--- src/rtl/and_request_frontend_pkg.sv ---
// Shared BDD index constants and types for the AND request front end.
package and_request_frontend_pkg;

  localparam int INDEX_DEF = 30;
  localparam int STAGES    = 2;

  typedef logic [INDEX_DEF-1:0] index_t;

  localparam index_t BDD_ZERO = 30'h0;
  localparam index_t BDD_ONE  = 30'h1;

  // Complement edges live in bit 0, so a node and its negation differ only there.
  function automatic logic equal_negate(input index_t a, input index_t b);
    return (a ^ b) == BDD_ONE;
  endfunction

  typedef struct packed {
    logic   hit;
    index_t result;
  } eval_t;

endpackage

--- src/rtl/and_request_frontend_if.sv ---
// Request / terminal-result / miss ports of the AND front end.
interface and_request_frontend_if #(
  parameter int TAG_W = 8,
  parameter int CNT_W = 16
);
  import and_request_frontend_pkg::*;

  logic             req_valid;
  logic             req_ready;
  index_t           req_f;
  index_t           req_g;
  logic [TAG_W-1:0] req_tag;

  logic             res_valid;
  logic             res_ready;
  index_t           res_value;
  logic [TAG_W-1:0] res_tag;

  logic             miss_valid;
  logic             miss_ready;
  index_t           miss_f;
  index_t           miss_g;
  logic [TAG_W-1:0] miss_tag;

  logic [CNT_W-1:0] hit_count;
  logic [CNT_W-1:0] miss_count;

  modport master (
    output req_valid, req_f, req_g, req_tag, res_ready, miss_ready,
    input  req_ready, res_valid, res_value, res_tag,
           miss_valid, miss_f, miss_g, miss_tag, hit_count, miss_count
  );

  modport slave (
    input  req_valid, req_f, req_g, req_tag, res_ready, miss_ready,
    output req_ready, res_valid, res_value, res_tag,
           miss_valid, miss_f, miss_g, miss_tag, hit_count, miss_count
  );

endinterface

--- src/rtl/and_request_frontend_terminal_eval.sv ---
// Terminal-case resolver for a canonically ordered AND operand pair (f <= g).
module and_terminal_eval
  import and_request_frontend_pkg::*;
(
  input  index_t f,
  input  index_t g,
  output eval_t  ev
);

  logic zero, rf, rg;

  always_comb begin
    zero = (f == BDD_ZERO) || (g == BDD_ZERO) || equal_negate(f, g);
    rf   = (f == g) || (g == BDD_ONE);
    rg   = (f == BDD_ONE);
    ev.hit = zero || rf || rg;
    if (zero)    ev.result = BDD_ZERO;
    else if (rf) ev.result = f;
    else if (rg) ev.result = g;
    else         ev.result = BDD_ZERO;
  end

endmodule

--- src/rtl/and_request_frontend.sv ---
// Two-stage in-order AND front end: canonicalize, then resolve terminals or
// forward to the miss port, with saturating hit/miss counters.
module and_request_frontend
  import and_request_frontend_pkg::*;
#(
  parameter int TAG_W = 8,
  parameter int CNT_W = 16
) (
  input logic clk,
  input logic reset,
  and_request_frontend_if.slave bus
);

  logic [STAGES:1]  vld_pipe;

  index_t           s1_f, s1_g;
  logic [TAG_W-1:0] s1_tag;

  logic             s2_hit;
  index_t           res_value_q, miss_f_q, miss_g_q;
  logic [TAG_W-1:0] res_tag_q, miss_tag_q;

  logic [CNT_W-1:0] hit_cnt, miss_cnt;

  logic  s2_free, s1_adv, accept, res_fire, miss_fire, drain;
  eval_t ev;

  and_terminal_eval u_eval (
    .f  (s1_f),
    .g  (s1_g),
    .ev (ev)
  );

  assign s2_free   = !vld_pipe[2] || (s2_hit ? bus.res_ready : bus.miss_ready);
  assign s1_adv    = vld_pipe[1] && s2_free;
  assign accept    = bus.req_valid && bus.req_ready;
  assign res_fire  = vld_pipe[2] && s2_hit && bus.res_ready;
  assign miss_fire = vld_pipe[2] && !s2_hit && bus.miss_ready;
  assign drain     = res_fire || miss_fire;

  // Ready looks through to the downstream readies so a full pipe still streams.
  assign bus.req_ready  = !reset && (!vld_pipe[1] || s2_free);

  assign bus.res_valid  = vld_pipe[2] && s2_hit;
  assign bus.res_value  = res_value_q;
  assign bus.res_tag    = res_tag_q;
  assign bus.miss_valid = vld_pipe[2] && !s2_hit;
  assign bus.miss_f     = miss_f_q;
  assign bus.miss_g     = miss_g_q;
  assign bus.miss_tag   = miss_tag_q;
  assign bus.hit_count  = hit_cnt;
  assign bus.miss_count = miss_cnt;

  always_ff @(posedge clk or posedge reset) begin
    if (reset) begin
      vld_pipe <= '0;
    end else begin
      vld_pipe[1] <= accept || (vld_pipe[1] && !s1_adv);
      vld_pipe[2] <= s1_adv || (vld_pipe[2] && !drain);
    end
  end

  // S1: unsigned min/max ordering so the evaluator and miss path see f <= g.
  always_ff @(posedge clk or posedge reset) begin
    if (reset) begin
      s1_f   <= '0;
      s1_g   <= '0;
      s1_tag <= '0;
    end else if (accept) begin
      s1_f   <= (bus.req_f <= bus.req_g) ? bus.req_f : bus.req_g;
      s1_g   <= (bus.req_f <= bus.req_g) ? bus.req_g : bus.req_f;
      s1_tag <= bus.req_tag;
    end
  end

  // S2: each port keeps its own data registers so the idle port holds its last values.
  always_ff @(posedge clk or posedge reset) begin
    if (reset) begin
      s2_hit      <= 1'b0;
      res_value_q <= '0;
      res_tag_q   <= '0;
      miss_f_q    <= '0;
      miss_g_q    <= '0;
      miss_tag_q  <= '0;
    end else if (s1_adv) begin
      s2_hit <= ev.hit;
      if (ev.hit) begin
        res_value_q <= ev.result;
        res_tag_q   <= s1_tag;
      end else begin
        miss_f_q    <= s1_f;
        miss_g_q    <= s1_g;
        miss_tag_q  <= s1_tag;
      end
    end
  end

  always_ff @(posedge clk or posedge reset) begin
    if (reset) begin
      hit_cnt  <= '0;
      miss_cnt <= '0;
    end else begin
      if (res_fire && hit_cnt != '1)   hit_cnt  <= hit_cnt + CNT_W'(1);
      if (miss_fire && miss_cnt != '1) miss_cnt <= miss_cnt + CNT_W'(1);
    end
  end

endmodule

--- src/flat_wrapper.sv ---
// flat-port wrapper written by rule: the top's interface ports become plain ports
module and_request_frontend_flat import and_request_frontend_pkg::*;
#(
  parameter int TAG_W = 8,
  parameter int CNT_W = 16
)
  (clk, reset, bus_req_valid, bus_req_f, bus_req_g, bus_req_tag, bus_res_ready, bus_miss_ready, bus_req_ready, bus_res_valid, bus_res_value, bus_res_tag, bus_miss_valid, bus_miss_f, bus_miss_g, bus_miss_tag, bus_hit_count, bus_miss_count);
  and_request_frontend_if #(.TAG_W(TAG_W), .CNT_W(CNT_W)) bus_i ();
  input logic clk;
  input logic reset;
  input wire logic [$bits(bus_i.req_valid)-1:0] bus_req_valid;
  input wire logic [$bits(bus_i.req_f)-1:0] bus_req_f;
  input wire logic [$bits(bus_i.req_g)-1:0] bus_req_g;
  input wire logic [$bits(bus_i.req_tag)-1:0] bus_req_tag;
  input wire logic [$bits(bus_i.res_ready)-1:0] bus_res_ready;
  input wire logic [$bits(bus_i.miss_ready)-1:0] bus_miss_ready;
  output wire logic [$bits(bus_i.req_ready)-1:0] bus_req_ready;
  output wire logic [$bits(bus_i.res_valid)-1:0] bus_res_valid;
  output wire logic [$bits(bus_i.res_value)-1:0] bus_res_value;
  output wire logic [$bits(bus_i.res_tag)-1:0] bus_res_tag;
  output wire logic [$bits(bus_i.miss_valid)-1:0] bus_miss_valid;
  output wire logic [$bits(bus_i.miss_f)-1:0] bus_miss_f;
  output wire logic [$bits(bus_i.miss_g)-1:0] bus_miss_g;
  output wire logic [$bits(bus_i.miss_tag)-1:0] bus_miss_tag;
  output wire logic [$bits(bus_i.hit_count)-1:0] bus_hit_count;
  output wire logic [$bits(bus_i.miss_count)-1:0] bus_miss_count;
  assign bus_i.req_valid = bus_req_valid;
  assign bus_i.req_f = bus_req_f;
  assign bus_i.req_g = bus_req_g;
  assign bus_i.req_tag = bus_req_tag;
  assign bus_i.res_ready = bus_res_ready;
  assign bus_i.miss_ready = bus_miss_ready;
  assign bus_req_ready = bus_i.req_ready;
  assign bus_res_valid = bus_i.res_valid;
  assign bus_res_value = bus_i.res_value;
  assign bus_res_tag = bus_i.res_tag;
  assign bus_miss_valid = bus_i.miss_valid;
  assign bus_miss_f = bus_i.miss_f;
  assign bus_miss_g = bus_i.miss_g;
  assign bus_miss_tag = bus_i.miss_tag;
  assign bus_hit_count = bus_i.hit_count;
  assign bus_miss_count = bus_i.miss_count;
  and_request_frontend #(.TAG_W(TAG_W), .CNT_W(CNT_W)) u_core (.clk(clk), .reset(reset), .bus(bus_i));
endmodule
--- config.mk ---
export PLATFORM = ihp-sg13g2
export DESIGN_NAME = and_request_frontend_flat
export DESIGN_NICKNAME = d
export VERILOG_FILES = /design/src/rtl/and_request_frontend_pkg.sv /design/src/rtl/and_request_frontend_if.sv /design/src/rtl/and_request_frontend_terminal_eval.sv /design/src/rtl/and_request_frontend.sv /design/src/flat_wrapper.sv
export SDC_FILE = /design/constraint.sdc
export NUM_CORES = 1
export LEC_CHECK = 0
export ABC_AREA = 1
export BUFFER_PORTS_ARGS = -buffer_cell sg13g2_buf_2
export CORE_ASPECT_RATIO = 1.75
export CORE_MARGIN = 17
export CORE_UTILIZATION = 57
export CTS_BUF_LIST = sg13g2_buf_8
export DETAILED_ROUTE_END_ITERATION = 10
export PLACE_DENSITY_LB_ADDON = 0.2
export SETUP_SLACK_MARGIN = 0.15
export SKIP_CTS_REPAIR_TIMING = 1
export SYNTH_ARGS = -nofsm -noshare
export SYNTH_HDL_FRONTEND = slang
export SYNTH_SLANG_ARGS = --single-unit
--- constraint.sdc ---
create_clock -name clk -period 5.9 [get_ports clk]
set_input_delay 0.59 -clock clk [delete_from_list [all_inputs] [get_ports clk]]
set_output_delay 0.59 -clock clk [all_outputs]
set_load 0.005 [all_outputs]
## After elaboration in Yosys (flattened, before gate mapping)

Index checks and enable logic that the tools add are counted.

- Bits in registers: 209
- Input port bits: 73
- Output and inout port bits: 141
- Word-level logic and storage cells: 60

- Add/sub/neg operators: 2
- Magnitude comparators: 1
- Equal/unequal tests: 6
- Mux-type cells: 6
- Bitwise gates (word level): 2
- Reductions and logical operators: 31

Operators with widths:

| operator | number |
|---|---|
| 2-to-1 mux 30 bit | 5 |
| equality test 30 x 1 -> 1 bit (second input constant) | 3 |
| logical NOT 30 bit | 2 |
| adder 16 x 1 -> 16 bit (second input constant) | 2 |
| inequality test 16 bit (second input constant) | 2 |
| equality test 30 bit | 1 |
| <= comparator 30 bit | 1 |
| bitwise XOR 30 bit | 1 |
| logical AND 1 bit | 11 |
| logical OR 1 bit | 10 |
| logical NOT 1 bit | 6 |
| AND reduction 2 bit | 2 |
| 2-to-1 mux 1 bit | 1 |
| inverter 1 bit | 1 |

## Depth between registers and ports, before layout

Gate-level depths: netlist of run 1.

- Word-level depth: 7
- Gate-level depth with buffers: 26
- Depth with buffers taken out: 23

## Modules after synthesis

From an unflattened synthesis of run 1, not the netlist that was laid out.

- Cell total of the unflattened synthesis: 1224
- Area total of the unflattened synthesis: 19954.6 um^2

Modules (own cells, without submodules):

| module | times used | cells each | area an instance (um^2) | seq. area each (um^2) |
|---|---|---|---|---|
| and_request_frontend | 1 | 1025 | 17917.0 | 10238.7 |
| and_terminal_eval | 1 | 199 | 2037.6 | 0.0 |

## Least setup slack after synthesis of run 1

No wires, ideal clock.

- Path kind: input to register
- Start: input port bus_req_g[5]
- End: register u_core.s1_f[0]
- Library setup time: 0.117 ns
- Arrival: 1.878 ns
- Required time: 5.783 ns
- Slack: 3.905 ns
- Cell stages on the path: 24
- Buffers on the path: 4
- Cell sequence: buf_4 xor2_1 nor2_2 nand3_1 nand2_1 nand2_1 nand2_1 nand2_2 nand2_2 nand2_2 nand2_2 nand2_2 nand2_2 nand2_2 nand2_1 nand2_1 nand2_2 buf_8 nand2_2 buf_8 buf_8 nand2_2 nand3_1 nand2_1

- Cells in the longest elaborated chain, start to end: 2

RTL lines:

| element | RTL line | RTL |
|---|---|---|
| start: declaration | flat_wrapper.sv:13 | `input wire logic [$bits(bus_i.req_g)-1:0] bus_req_g;` |
| <= comparator 30 bit | and_request_frontend.sv:70 | `s1_f <= (bus.req_f <= bus.req_g) ? bus.req_f : bus.req_g;` |
| 2-to-1 mux 30 bit | and_request_frontend.sv:70 |  |
| end signal: assignment | and_request_frontend.sv:70 |  |
| end: declaration | and_request_frontend.sv:16 | `index_t s1_f, s1_g;` |

No other way between the ends.
A chain may end at the register's enable or synchronous reset.

## Worst setup path after layout of run 1

- Start: input port bus_req_f[7]
- End: register u_core.s1_g[2]

- Cells in the longest elaborated chain, start to end: 2

RTL lines:

| element | RTL line | RTL |
|---|---|---|
| start: declaration | flat_wrapper.sv:12 | `input wire logic [$bits(bus_i.req_f)-1:0] bus_req_f;` |
| <= comparator 30 bit | and_request_frontend.sv:71 | `s1_g <= (bus.req_f <= bus.req_g) ? bus.req_g : bus.req_f;` |
| 2-to-1 mux 30 bit | and_request_frontend.sv:71 |  |
| end signal: assignment | and_request_frontend.sv:71 |  |
| end: declaration | and_request_frontend.sv:16 |  |

No other way between the ends.

==> impl_metrics.tcl, run 1 <==
set metrics [dict create \
    cts_tree "done" \
    nets 1615 \
    setup_viol 0 \
    routed_wl_um 40700 \
    gp_congestion 0.551 \
    crit_type "input pin to register" \
    syn_area_um2 19200 \
    ys.flop_type "dfrbpq_1" \
    wl_per_cell_um 26.4 \
    n_antenna_cell 0 \
    grt_max_degree 9 \
    slew_headroom_pct 83.6 \
    cts_buffers 32 \
    antenna_found_initial 0 \
    r2r_end "u_core.bus.miss_g[16]" \
    overflow 0 \
    syn_avg_cell_area_um2 15.5 \
    yosys.area.top_type_share_pct 53.2 \
    hp-class "register to register" \
    reg2reg_slack_ns 3.48 \
    ys.warnings.count 1 \
    ys_types 34 \
    rsz0062_at_grt "no" \
    dp_hpwl_um 33700 \
    p_per_area_nw_per_um2 162 \
    max_freq_mhz 385 \
    crit_slowest_cell "nor4_1" \
    h-tree-depth 2 \
    die-area_um2 47900 \
    clockBufferDepth 3 \
    cp.arrival_ns 2.74 \
    grt_usage_pct 11.2 \
    drive_gt1_share_pct 19.6 \
    drv_cap 0 \
    worstSetupEndpointType "register" \
    min-delay-start "u_core.bus.miss_f[16]" \
    cp_cell_sequence "buf_2 > inv_1 > nor2_1 > nor4_1 > nand2_1 > nand2_1 > nand2_2 > nand2_2 > nand2_2 > nand2_2 > nand2_2 > nand2_2 > nand2_2 > nand2_1 > nand2_1 > nand2_2 > nand2_2 > buf_1 > buf_1 > buf_1 > buf_1 > nand2_1 > nand3_1 > nand2_1" \
    core_um2 32900 \
    root_buffer "buf_8" \
    peakVddDrop_mv 3.91 \
    synthToLayoutAreaGrowth_pct 15.4 \
    seq_area_um2 10200 \
    start_kind "input pin" \
    drv_slew 0 \
    synth_common_cells "nand2_1, dfrbpq_1, inv_1, nand3_1, o21ai_1" \
    cp_max_fo 6 \
    hold_depth 2 \
    worst_pin_slew_ns 0.412 \
    initialDrtViolationCount 631 \
    clock_skew_ns 0.0103 \
    num_tap_cells 0 \
    p_total_uw 3600 \
    period_minus_slack_ns 2.60 \
    drc 0 \
    min_period_over_period_pct 44.0 \
    status "completed" \
    fillers 1648 \
    io_buffers 213 \
    clkLatencyLatePin_ns 0.26 \
    yosysMostFrequentCell "nand2_1" \
    start_util_pct 58.4 \
    grt_pass1_vias 9277 \
    synth_seq_area_share_pct 53.2 \
    finalHoldWorstSlack_ns 0.285 \
    vias 9340 \
    ys_seq_elements 209 \
    cpMostUsedCell "nand2_2" \
    num_io_pins 214 \
    max_stage_delay_ns 0.37 \
    die_h_um 277 \
    synthTopCellsByArea "dfrbpq_1, nand2_1, nand3_1" \
    worstReg2RegStart "u_core.s1_f[2]" \
    grt_pass1_wl_um 62700 \
    whs_endpoint "u_core.bus.miss_f[16]" \
    cp.required_ns 6.05 \
    syn_nets 1315 \
    reg2reg_depth 11 \
    viasPerCell 6.05 \
    ant_nets 0 \
    tns_ns 0 \
    path_clk_slew_ns 0.03 \
    drv_fanout 0 \
    rows 63 \
    p_leak_uw 0.793 \
    hold_violations 0 \
    die_w_um 173 \
    firstDrtPassIters 5 \
    synth_top_cell_by_area "dfrbpq_1" \
    multiInputGateArea_um2 7350 \
    syn_inst 1242 \
    cts_num_sinks 209 \
]
-- cell type report --
type,instances,share of cell area [%]
clock buffer,33,3.51
clock inverter,2,0.106
inverter,181,4.59
multi-input combinational,786,33.1
sequential,209,46.1
timing repair buffer,332,12.6
-- critical path: cells and delay by family --
family,cells,cell delay (ns)
buffers and inverters,6,0.74
and+or+nand+nor,18,1.40
-- state kept, by name (all words and copies together) (netlist names) --
signal / cells
u_core.bus.miss_f: 30
u_core.bus.miss_g: 30
u_core.bus.res_value: 30
u_core.s1_f: 30
u_core.s1_g: 30
u_core.bus.hit_count: 16
u_core.bus.miss_count: 16
u_core.bus.miss_tag: 8
u_core.bus.res_tag: 8
u_core.s1_tag: 8
u_core.vld_pipe: 2
u_core.s2_hit: 1
-- per-layer routing --
metal	vias up	GRT usage, %	routed length (µm)
Metal4	0	1.43	3160
Metal1	4833	-	-
Metal2	4189	28.4	19800
Metal5	-	0	0
Metal3	318	16.6	17800
-- cell usage in the layout, fill, tap and decap left out, types with 3 or more instances in the layout --
cell / synthesis / layout
nand2_1: 272 / 272
buf_2: 16 / 213
dfrbpq_1: 209 / 209
inv_1: 172 / 173
nand3_1: 123 / 123
buf_1: 41 / 119
o21ai_1: 72 / 72
nor2_1: 54 / 54
a21oi_1: 52 / 52
a221oi_1: 34 / 34
buf_8: 6 / 33
xnor2_1: 30 / 30
nand2_2: 29 / 29
nand4_1: 17 / 17
a22oi_1: 17 / 17
xor2_1: 17 / 17
nor4_1: 17 / 17
mux2_1: 17 / 17
nor2_2: 11 / 11
nor3_1: 6 / 6
inv_2: 6 / 6
nor2b_1: 4 / 4
nand2b_1: 3 / 3
-- how the worst max path moves through the flow --
stage                     depth (start not counted)                       to    startpoint  slack, ns
final                                            24           u_core.s1_g[2]  bus_req_f[7]       3.30
after global routing                             24           u_core.s1_g[2]  bus_req_f[7]       3.12
after CTS                                        24           u_core.s1_g[2]  bus_req_f[6]       3.35
after detailed placement                         24           u_core.s1_g[2]  bus_req_f[6]       3.07
after global placement                           24           u_core.s1_g[2]  bus_req_f[6]       3.11
after floorplan                                   1  u_core.bus.hit_count[0]         reset       1.56
-- cell families after synthesis --
| kind of cell | synth area share (%) |
|---|---|
| buffers and inverters | 8.56 |
| DFF | 53.2 |
| xor gates and xnor gates | 3.55 |
| AOI/OAI and AO/OA | 9.51 |
| and+or+nand+nor | 23.5 |
| muxes | 1.60 |
-- per-stage QoR --
step | utilization [%] | setup WS, ns | instances | instance area [µm²]
floorplan | - | 1.56 | 1242 | 19200
global route | 67.5 | 3.12 | 1543 | 22200
detailed placement | 65.0 | 3.07 | 1508 | 21400
CTS | 67.5 | 3.35 | 1543 | 22200
finish | 67.5 | 3.30 | 1543 | 22200
global placement | 65.0 | 3.11 | 1508 | 21400
-- power by group --
group / total, µW / internal [µW] / switching, µW
logic: 521 / 235 / 285
registers: 2320 / 2190 / 131
clock network: 754 / 416 / 338
total: 3600 / 2840 / 754
Note: power is estimated with default switching activity, not from simulation.
==> run 2: changes to the inputs <==
==> constraint.sdc (replaced) <==
create_clock -name clk -period 2.5 [get_ports clk]
set_input_delay 0.25 -clock clk [delete_from_list [all_inputs] [get_ports clk]]
set_output_delay 0.25 -clock clk [all_outputs]
set_load 0.005 [all_outputs]
==> impl_metrics.tcl, run 2 (synthesized netlist as in run 1, its figures left out) <==
set metrics [dict create \
    setup_viol 0 \
    reg2reg_depth 11 \
    antenna_found_initial 0 \
    root_buffer "buf_8" \
    wl_metal3_um 18200 \
    io_buffers 213 \
    cp_num_cells 11 \
    initialDrtViolationCount 520 \
    cts_buffers 32 \
    grt_pass1_wl_um 64100 \
    r2r_end "u_core.bus.res_value[14]" \
    wl_per_cell_um 26.6 \
    drv_fanout 0 \
    n_antenna_cell 0 \
    hp-class "input pin to register" \
    drv_cap 0 \
    grt_pass1_vias 9560 \
    dp_hpwl_um 34200 \
    endpoint "u_core.bus.res_value[14]" \
    start_kind "register" \
    rows 63 \
    period_minus_slack_ns 2.11 \
    path_clk_slew_ns 0.04 \
    ant_nets 0 \
    core_um2 32900 \
    dr_wl_metal4_um 2720 \
    crit_slowest_cell "dfrbpq_1" \
    metal2_length_um 20500 \
    drc 0 \
    p_leak_uw 0.779 \
    layout_commonest_cell "nand2_1" \
    finalHoldWorstSlack_ns 0.174 \
    status "completed" \
    crit_type "register to register" \
    cp.arrival_ns 2.24 \
    reg2reg_slack_ns 0.39 \
    worst_pin_slew_ns 0.392 \
    h-tree-depth 2 \
    clockBufferDepth 3 \
    drive_gt1_share_pct 21.0 \
    hold_violations 0 \
    worstSetupEndpointType "register" \
    die_h_um 277 \
    vias 9353 \
    peakVddDrop_mv 12.5 \
    num_io_pins 214 \
    firstDrtPassIters 4 \
    worstReg2RegStart "u_core.s1_g[4]" \
    tns_ns 0 \
    die_w_um 173 \
    slew_headroom_pct 84.4 \
    start_util_pct 58.4 \
    p_per_area_nw_per_um2 379 \
    cts_tree "done" \
    cp.required_ns 2.63 \
    cts_num_sinks 209 \
    seqPwrFrac_pct 64.3 \
    power_frac_clock_pct 20.9 \
    internal_power_uw 6720 \
    p_sw_share_pct 21.1 \
    crit_family "compound AO/OA/AOI/OAI gates" \
    synthToLayoutAreaGrowth_pct 16.8 \
    cp_cell_sequence "inv_1 > a221oi_1 > nand3_1 > nor3_1 > nand3b_1 > a21oi_1 > a21o_1 > buf_2 > buf_1 > a221oi_1 > a21oi_1" \
    startpoint "u_core.s1_g[4]" \
    rsz0062_at_grt "no" \
    clkLatencyLatePin_ns 0.27 \
    max_freq_mhz 473 \
    grt_usage_pct 11.5 \
    cp_max_fo 8 \
    gp_congestion 0.564 \
    cp.buffers_inverters 3 \
    nets 1632 \
    die-area_um2 47900 \
    combPwrFrac_pct 14.8 \
    drv_slew 0 \
    max_stage_delay_ns 0.26 \
    mostFrequentLayoutCells "nand2_1, buf_2, dfrbpq_1" \
    clock_skew_ns 0.00978 \
    viasPerCell 6.00 \
    grt_max_degree 9 \
    routed_wl_um 41500 \
    min_period_over_period_pct 84.5 \
    switchingPower_uw 1800 \
    num_tap_cells 0 \
    overflow 0 \
]
==> run 2: cell count changes in the layout (fill, tap and decap cells not counted), sizes merged <==
| cell | previous run | this run |
|---|---|---|
| buf | 365 | 382 |
==> run 2: final cells by class <==
| cell class | count | area (µm²) |
|---|---|---|
| fill | 1661 | 10500 |
| clock buffer | 33 | 778 |
| multi-input combinational | 786 | 7350 |
| timing repair buffer | 349 | 3050 |
| sequential | 209 | 10200 |
| inverter | 181 | 1020 |
| clock inverter | 2 | 23.6 |
==> run 2: worst reg2reg max path: stages (launching register included) <==
cell	delay, ns
dfrbpq_1	0.26
inv_1	0.12
a221oi_1	0.17
nand3_1	0.18
nor3_1	0.14
nand3b_1	0.20
a21oi_1	0.11
a21o_1	0.20
buf_2	0.17
buf_1	0.18
a221oi_1	0.12
a21oi_1	0.11
==> run 2: power by group through the flow <==
stage / registers, µW / logic [µW] / clock network (µW)
2_1_floorplan: 5440 / 660 / 0
3_3_place_gp: 5510 / 1230 / 0
3_5_place_dp: 5520 / 1260 / 0
4_1_cts: 5490 / 1270 / 1790
5_1_grt: 5530 / 1400 / 1900
6_report: 5480 / 1260 / 1780
==> run 2: how the worst min path moves through the flow <==
| stage | startpoint | end | slack, ns | cells past startpoint |
|---|---|---|---|---|
| 2_1_floorplan | u_core.bus.miss_count[4] | u_core.bus.miss_count[4] | 0.27 | 1 |
| 3_3_place_gp | u_core.bus.res_value[24] | u_core.bus.res_value[24] | 0.28 | 2 |
| 3_5_place_dp | u_core.bus.hit_count[13] | u_core.bus.hit_count[13] | 0.28 | 1 |
| 4_1_cts | bus_req_tag[5] | u_core.s1_tag[5] | 0.16 | 3 |
| 5_1_grt | bus_req_tag[2] | u_core.s1_tag[2] | 0.16 | 3 |
| 6_report | bus_req_tag[1] | u_core.s1_tag[1] | 0.17 | 3 |
==> run 2: per-layer routing <==
metal | GRT usage, % | vias to the layer above | share of wire, %
Metal5 | 0 | - | 0
Metal2 | 28.3 | 4179 | 50
Metal1 | - | 4885 | -
Metal4 | 1.71 | 0 | 6.6
Metal3 | 17.4 | 289 | 44
==> run 2: through the flow <==
step / instances / utilization, % / cell area (µm²) / worst slack (ns) / power, µW
3_3_place_gp: 1524 / 65.8 / 21700 / 0.451 / 6740
3_5_place_dp: 1525 / 65.8 / 21700 / 0.293 / 6780
2_1_floorplan: 1242 / - / 19200 / 0.246 / 6100
5_1_grt: 1560 / 68.2 / 22500 / 0.243 / 8830
6_report: 1560 / 68.2 / 22500 / 0.387 / 8520
4_1_cts: 1560 / 68.2 / 22500 / 0.466 / 8540
==> run 3: changes to the inputs <==
==> constraint.sdc (replaced) <==
create_clock -name clk -period 2 [get_ports clk]
set_input_delay 0.2 -clock clk [delete_from_list [all_inputs] [get_ports clk]]
set_output_delay 0.2 -clock clk [all_outputs]
set_load 0.005 [all_outputs]
==> impl_metrics.tcl, run 3 (synthesized netlist as in run 1, its figures left out) <==
set metrics [dict create \
    status "completed" \
    core_um2 32900 \
    drc 0 \
    min_period_over_period_pct 90.7 \
    io_buffers 213 \
    grt_max_degree 9 \
    cts_num_sinks 209 \
    drive_gt1_share_pct 24.1 \
    overflow 0 \
    pre_cts_slack_ns 0.0549 \
    firstDrtPassIters 5 \
    drv_fanout 0 \
    n_antenna_cell 0 \
    max_freq_mhz 551 \
    layout_commonest_cell "nand2_1" \
    gp_congestion 0.579 \
    cp.required_ns 2.14 \
    start_kind "register" \
    cp_max_fo 4 \
    routed_wl_um 42100 \
    crit_type "register to register" \
    antenna_found_initial 0 \
    num_tap_cells 0 \
    layout.cells.non_filler 1619 \
    period_minus_slack_ns 1.81 \
    seq_area_um2 10200 \
    dpl.cell_count 1567 \
    peakVddDrop_mv 9.49 \
    clkLatencyLatePin_ns 0.26 \
    setup_viol 0 \
    worstReg2RegStart "u_core.s1_f[3]" \
    slew_headroom_pct 87.2 \
    startpoint "u_core.s1_f[3]" \
    die-area_um2 47900 \
    finalHoldWorstSlack_ns 0.133 \
    root_buffer "buf_8" \
    nets 1691 \
    fillers 1589 \
    min-delay-start "bus_req_tag[5]" \
    viasPerCell 5.97 \
    cts_buffers 32 \
    rsz0062_at_grt "yes" \
    hold_violations 0 \
    start_util_pct 58.4 \
    cp.arrival_ns 1.95 \
    p_leak_uw 0.736 \
    drv_slew 0 \
    initialDrtViolationCount 579 \
    grt_usage_pct 11.5 \
    num_io_pins 214 \
    clockBufferDepth 3 \
    drv_cap 0 \
    grt_pass1_wl_um 64600 \
    vias 9671 \
    die_h_um 277 \
    mostFrequentLayoutCells "nand2_1, buf_2, dfrbpq_1" \
    tns_ns 0 \
    grt_pass1_vias 9620 \
    wl_per_cell_um 26.0 \
    worstSetupEndpointType "register" \
    worst_pin_slew_ns 0.322 \
    ant_nets 0 \
    h-tree-depth 2 \
    hp-class "input pin to register" \
    rows 63 \
    clock_skew_ns 0.0114 \
    dp_hpwl_um 34700 \
    layout_setup_ws_ns 0.185 \
    cts_tree "done" \
    p_per_area_nw_per_um2 460 \
    die_w_um 173 \
    multiInputGateArea_um2 7440 \
    synthToLayoutAreaGrowth_pct 21.5 \
    path_clk_slew_ns 0.03 \
]
run 3: cell types whose count changed in the layout (fill, tap and decap cells not counted), moves of 5 or more:
cell,change
buf_2,+12
nand2_2,+6
buf_4,+11
buf_1,+19
buf_8,+17
nor4_2,+5
nand2_1,-6
nor4_1,-5
run 3: critical path: stages, from the launching register on:
cell	delay, ns
dfrbpq_1	0.20
buf_2	0.13
nor4_1	0.29
nand4_1	0.17
buf_1	0.11
nor4_2	0.16
buf_1	0.12
and2_2	0.13
buf_8	0.09
buf_1	0.09
a221oi_1	0.11
a21oi_1	0.09
run 3: path summary, 6_finish.rpt:
check | to | slack, ns | cells after the start
worst min register to register | u_core.bus.miss_g[10] | 0.29 | 2
worst min-delay path | u_core.s1_tag[5] | 0.13 | 3
worst max register to register | u_core.bus.res_value[3] | 0.19 | 11
max in group asynchronous | u_core.bus.miss_g[27] | 1.12 | 5
min in group asynchronous | u_core.s1_g[10] | 0.32 | 3
worst max-delay path | u_core.bus.res_value[3] | 0.19 | 11
run 3: report_power, final:
group | internal (µW) | switching (µW)
Sequential | 6460 | 368
Clock | 1230 | 981
Combinational | 799 | 915
Total | 8490 | 2260
run 3: final cells by class:
type	count	share of cell area (%)
Sequential cell	209	43.8
Timing Repair Buffer	408	16.5
Multi-Input combinational cell	786	31.8
Clock inverter	2	0.101
Clock buffer	33	3.33
Inverter	181	4.42
run 3: stage by stage:
step	total power (µW)	instance area, µm²	utilization (%)
4_1_cts	10700	23100	70.1
3_3_place_gp	8510	22300	67.7
6_report	10800	23400	71.0
3_5_place_dp	8560	22300	67.7
2_1_floorplan	7610	19200	-
5_1_grt	11200	23400	71.0
run 3: layer usage:
metal	share of wire, %	routed length (µm)	vias to the layer above	GRT usage [%]
Metal5	0.029	12	-	0
Metal4	7.6	3220	6	1.92
Metal3	43	18000	353	17.2
Metal2	50	20800	4315	28.5
Metal1	-	-	4997	-
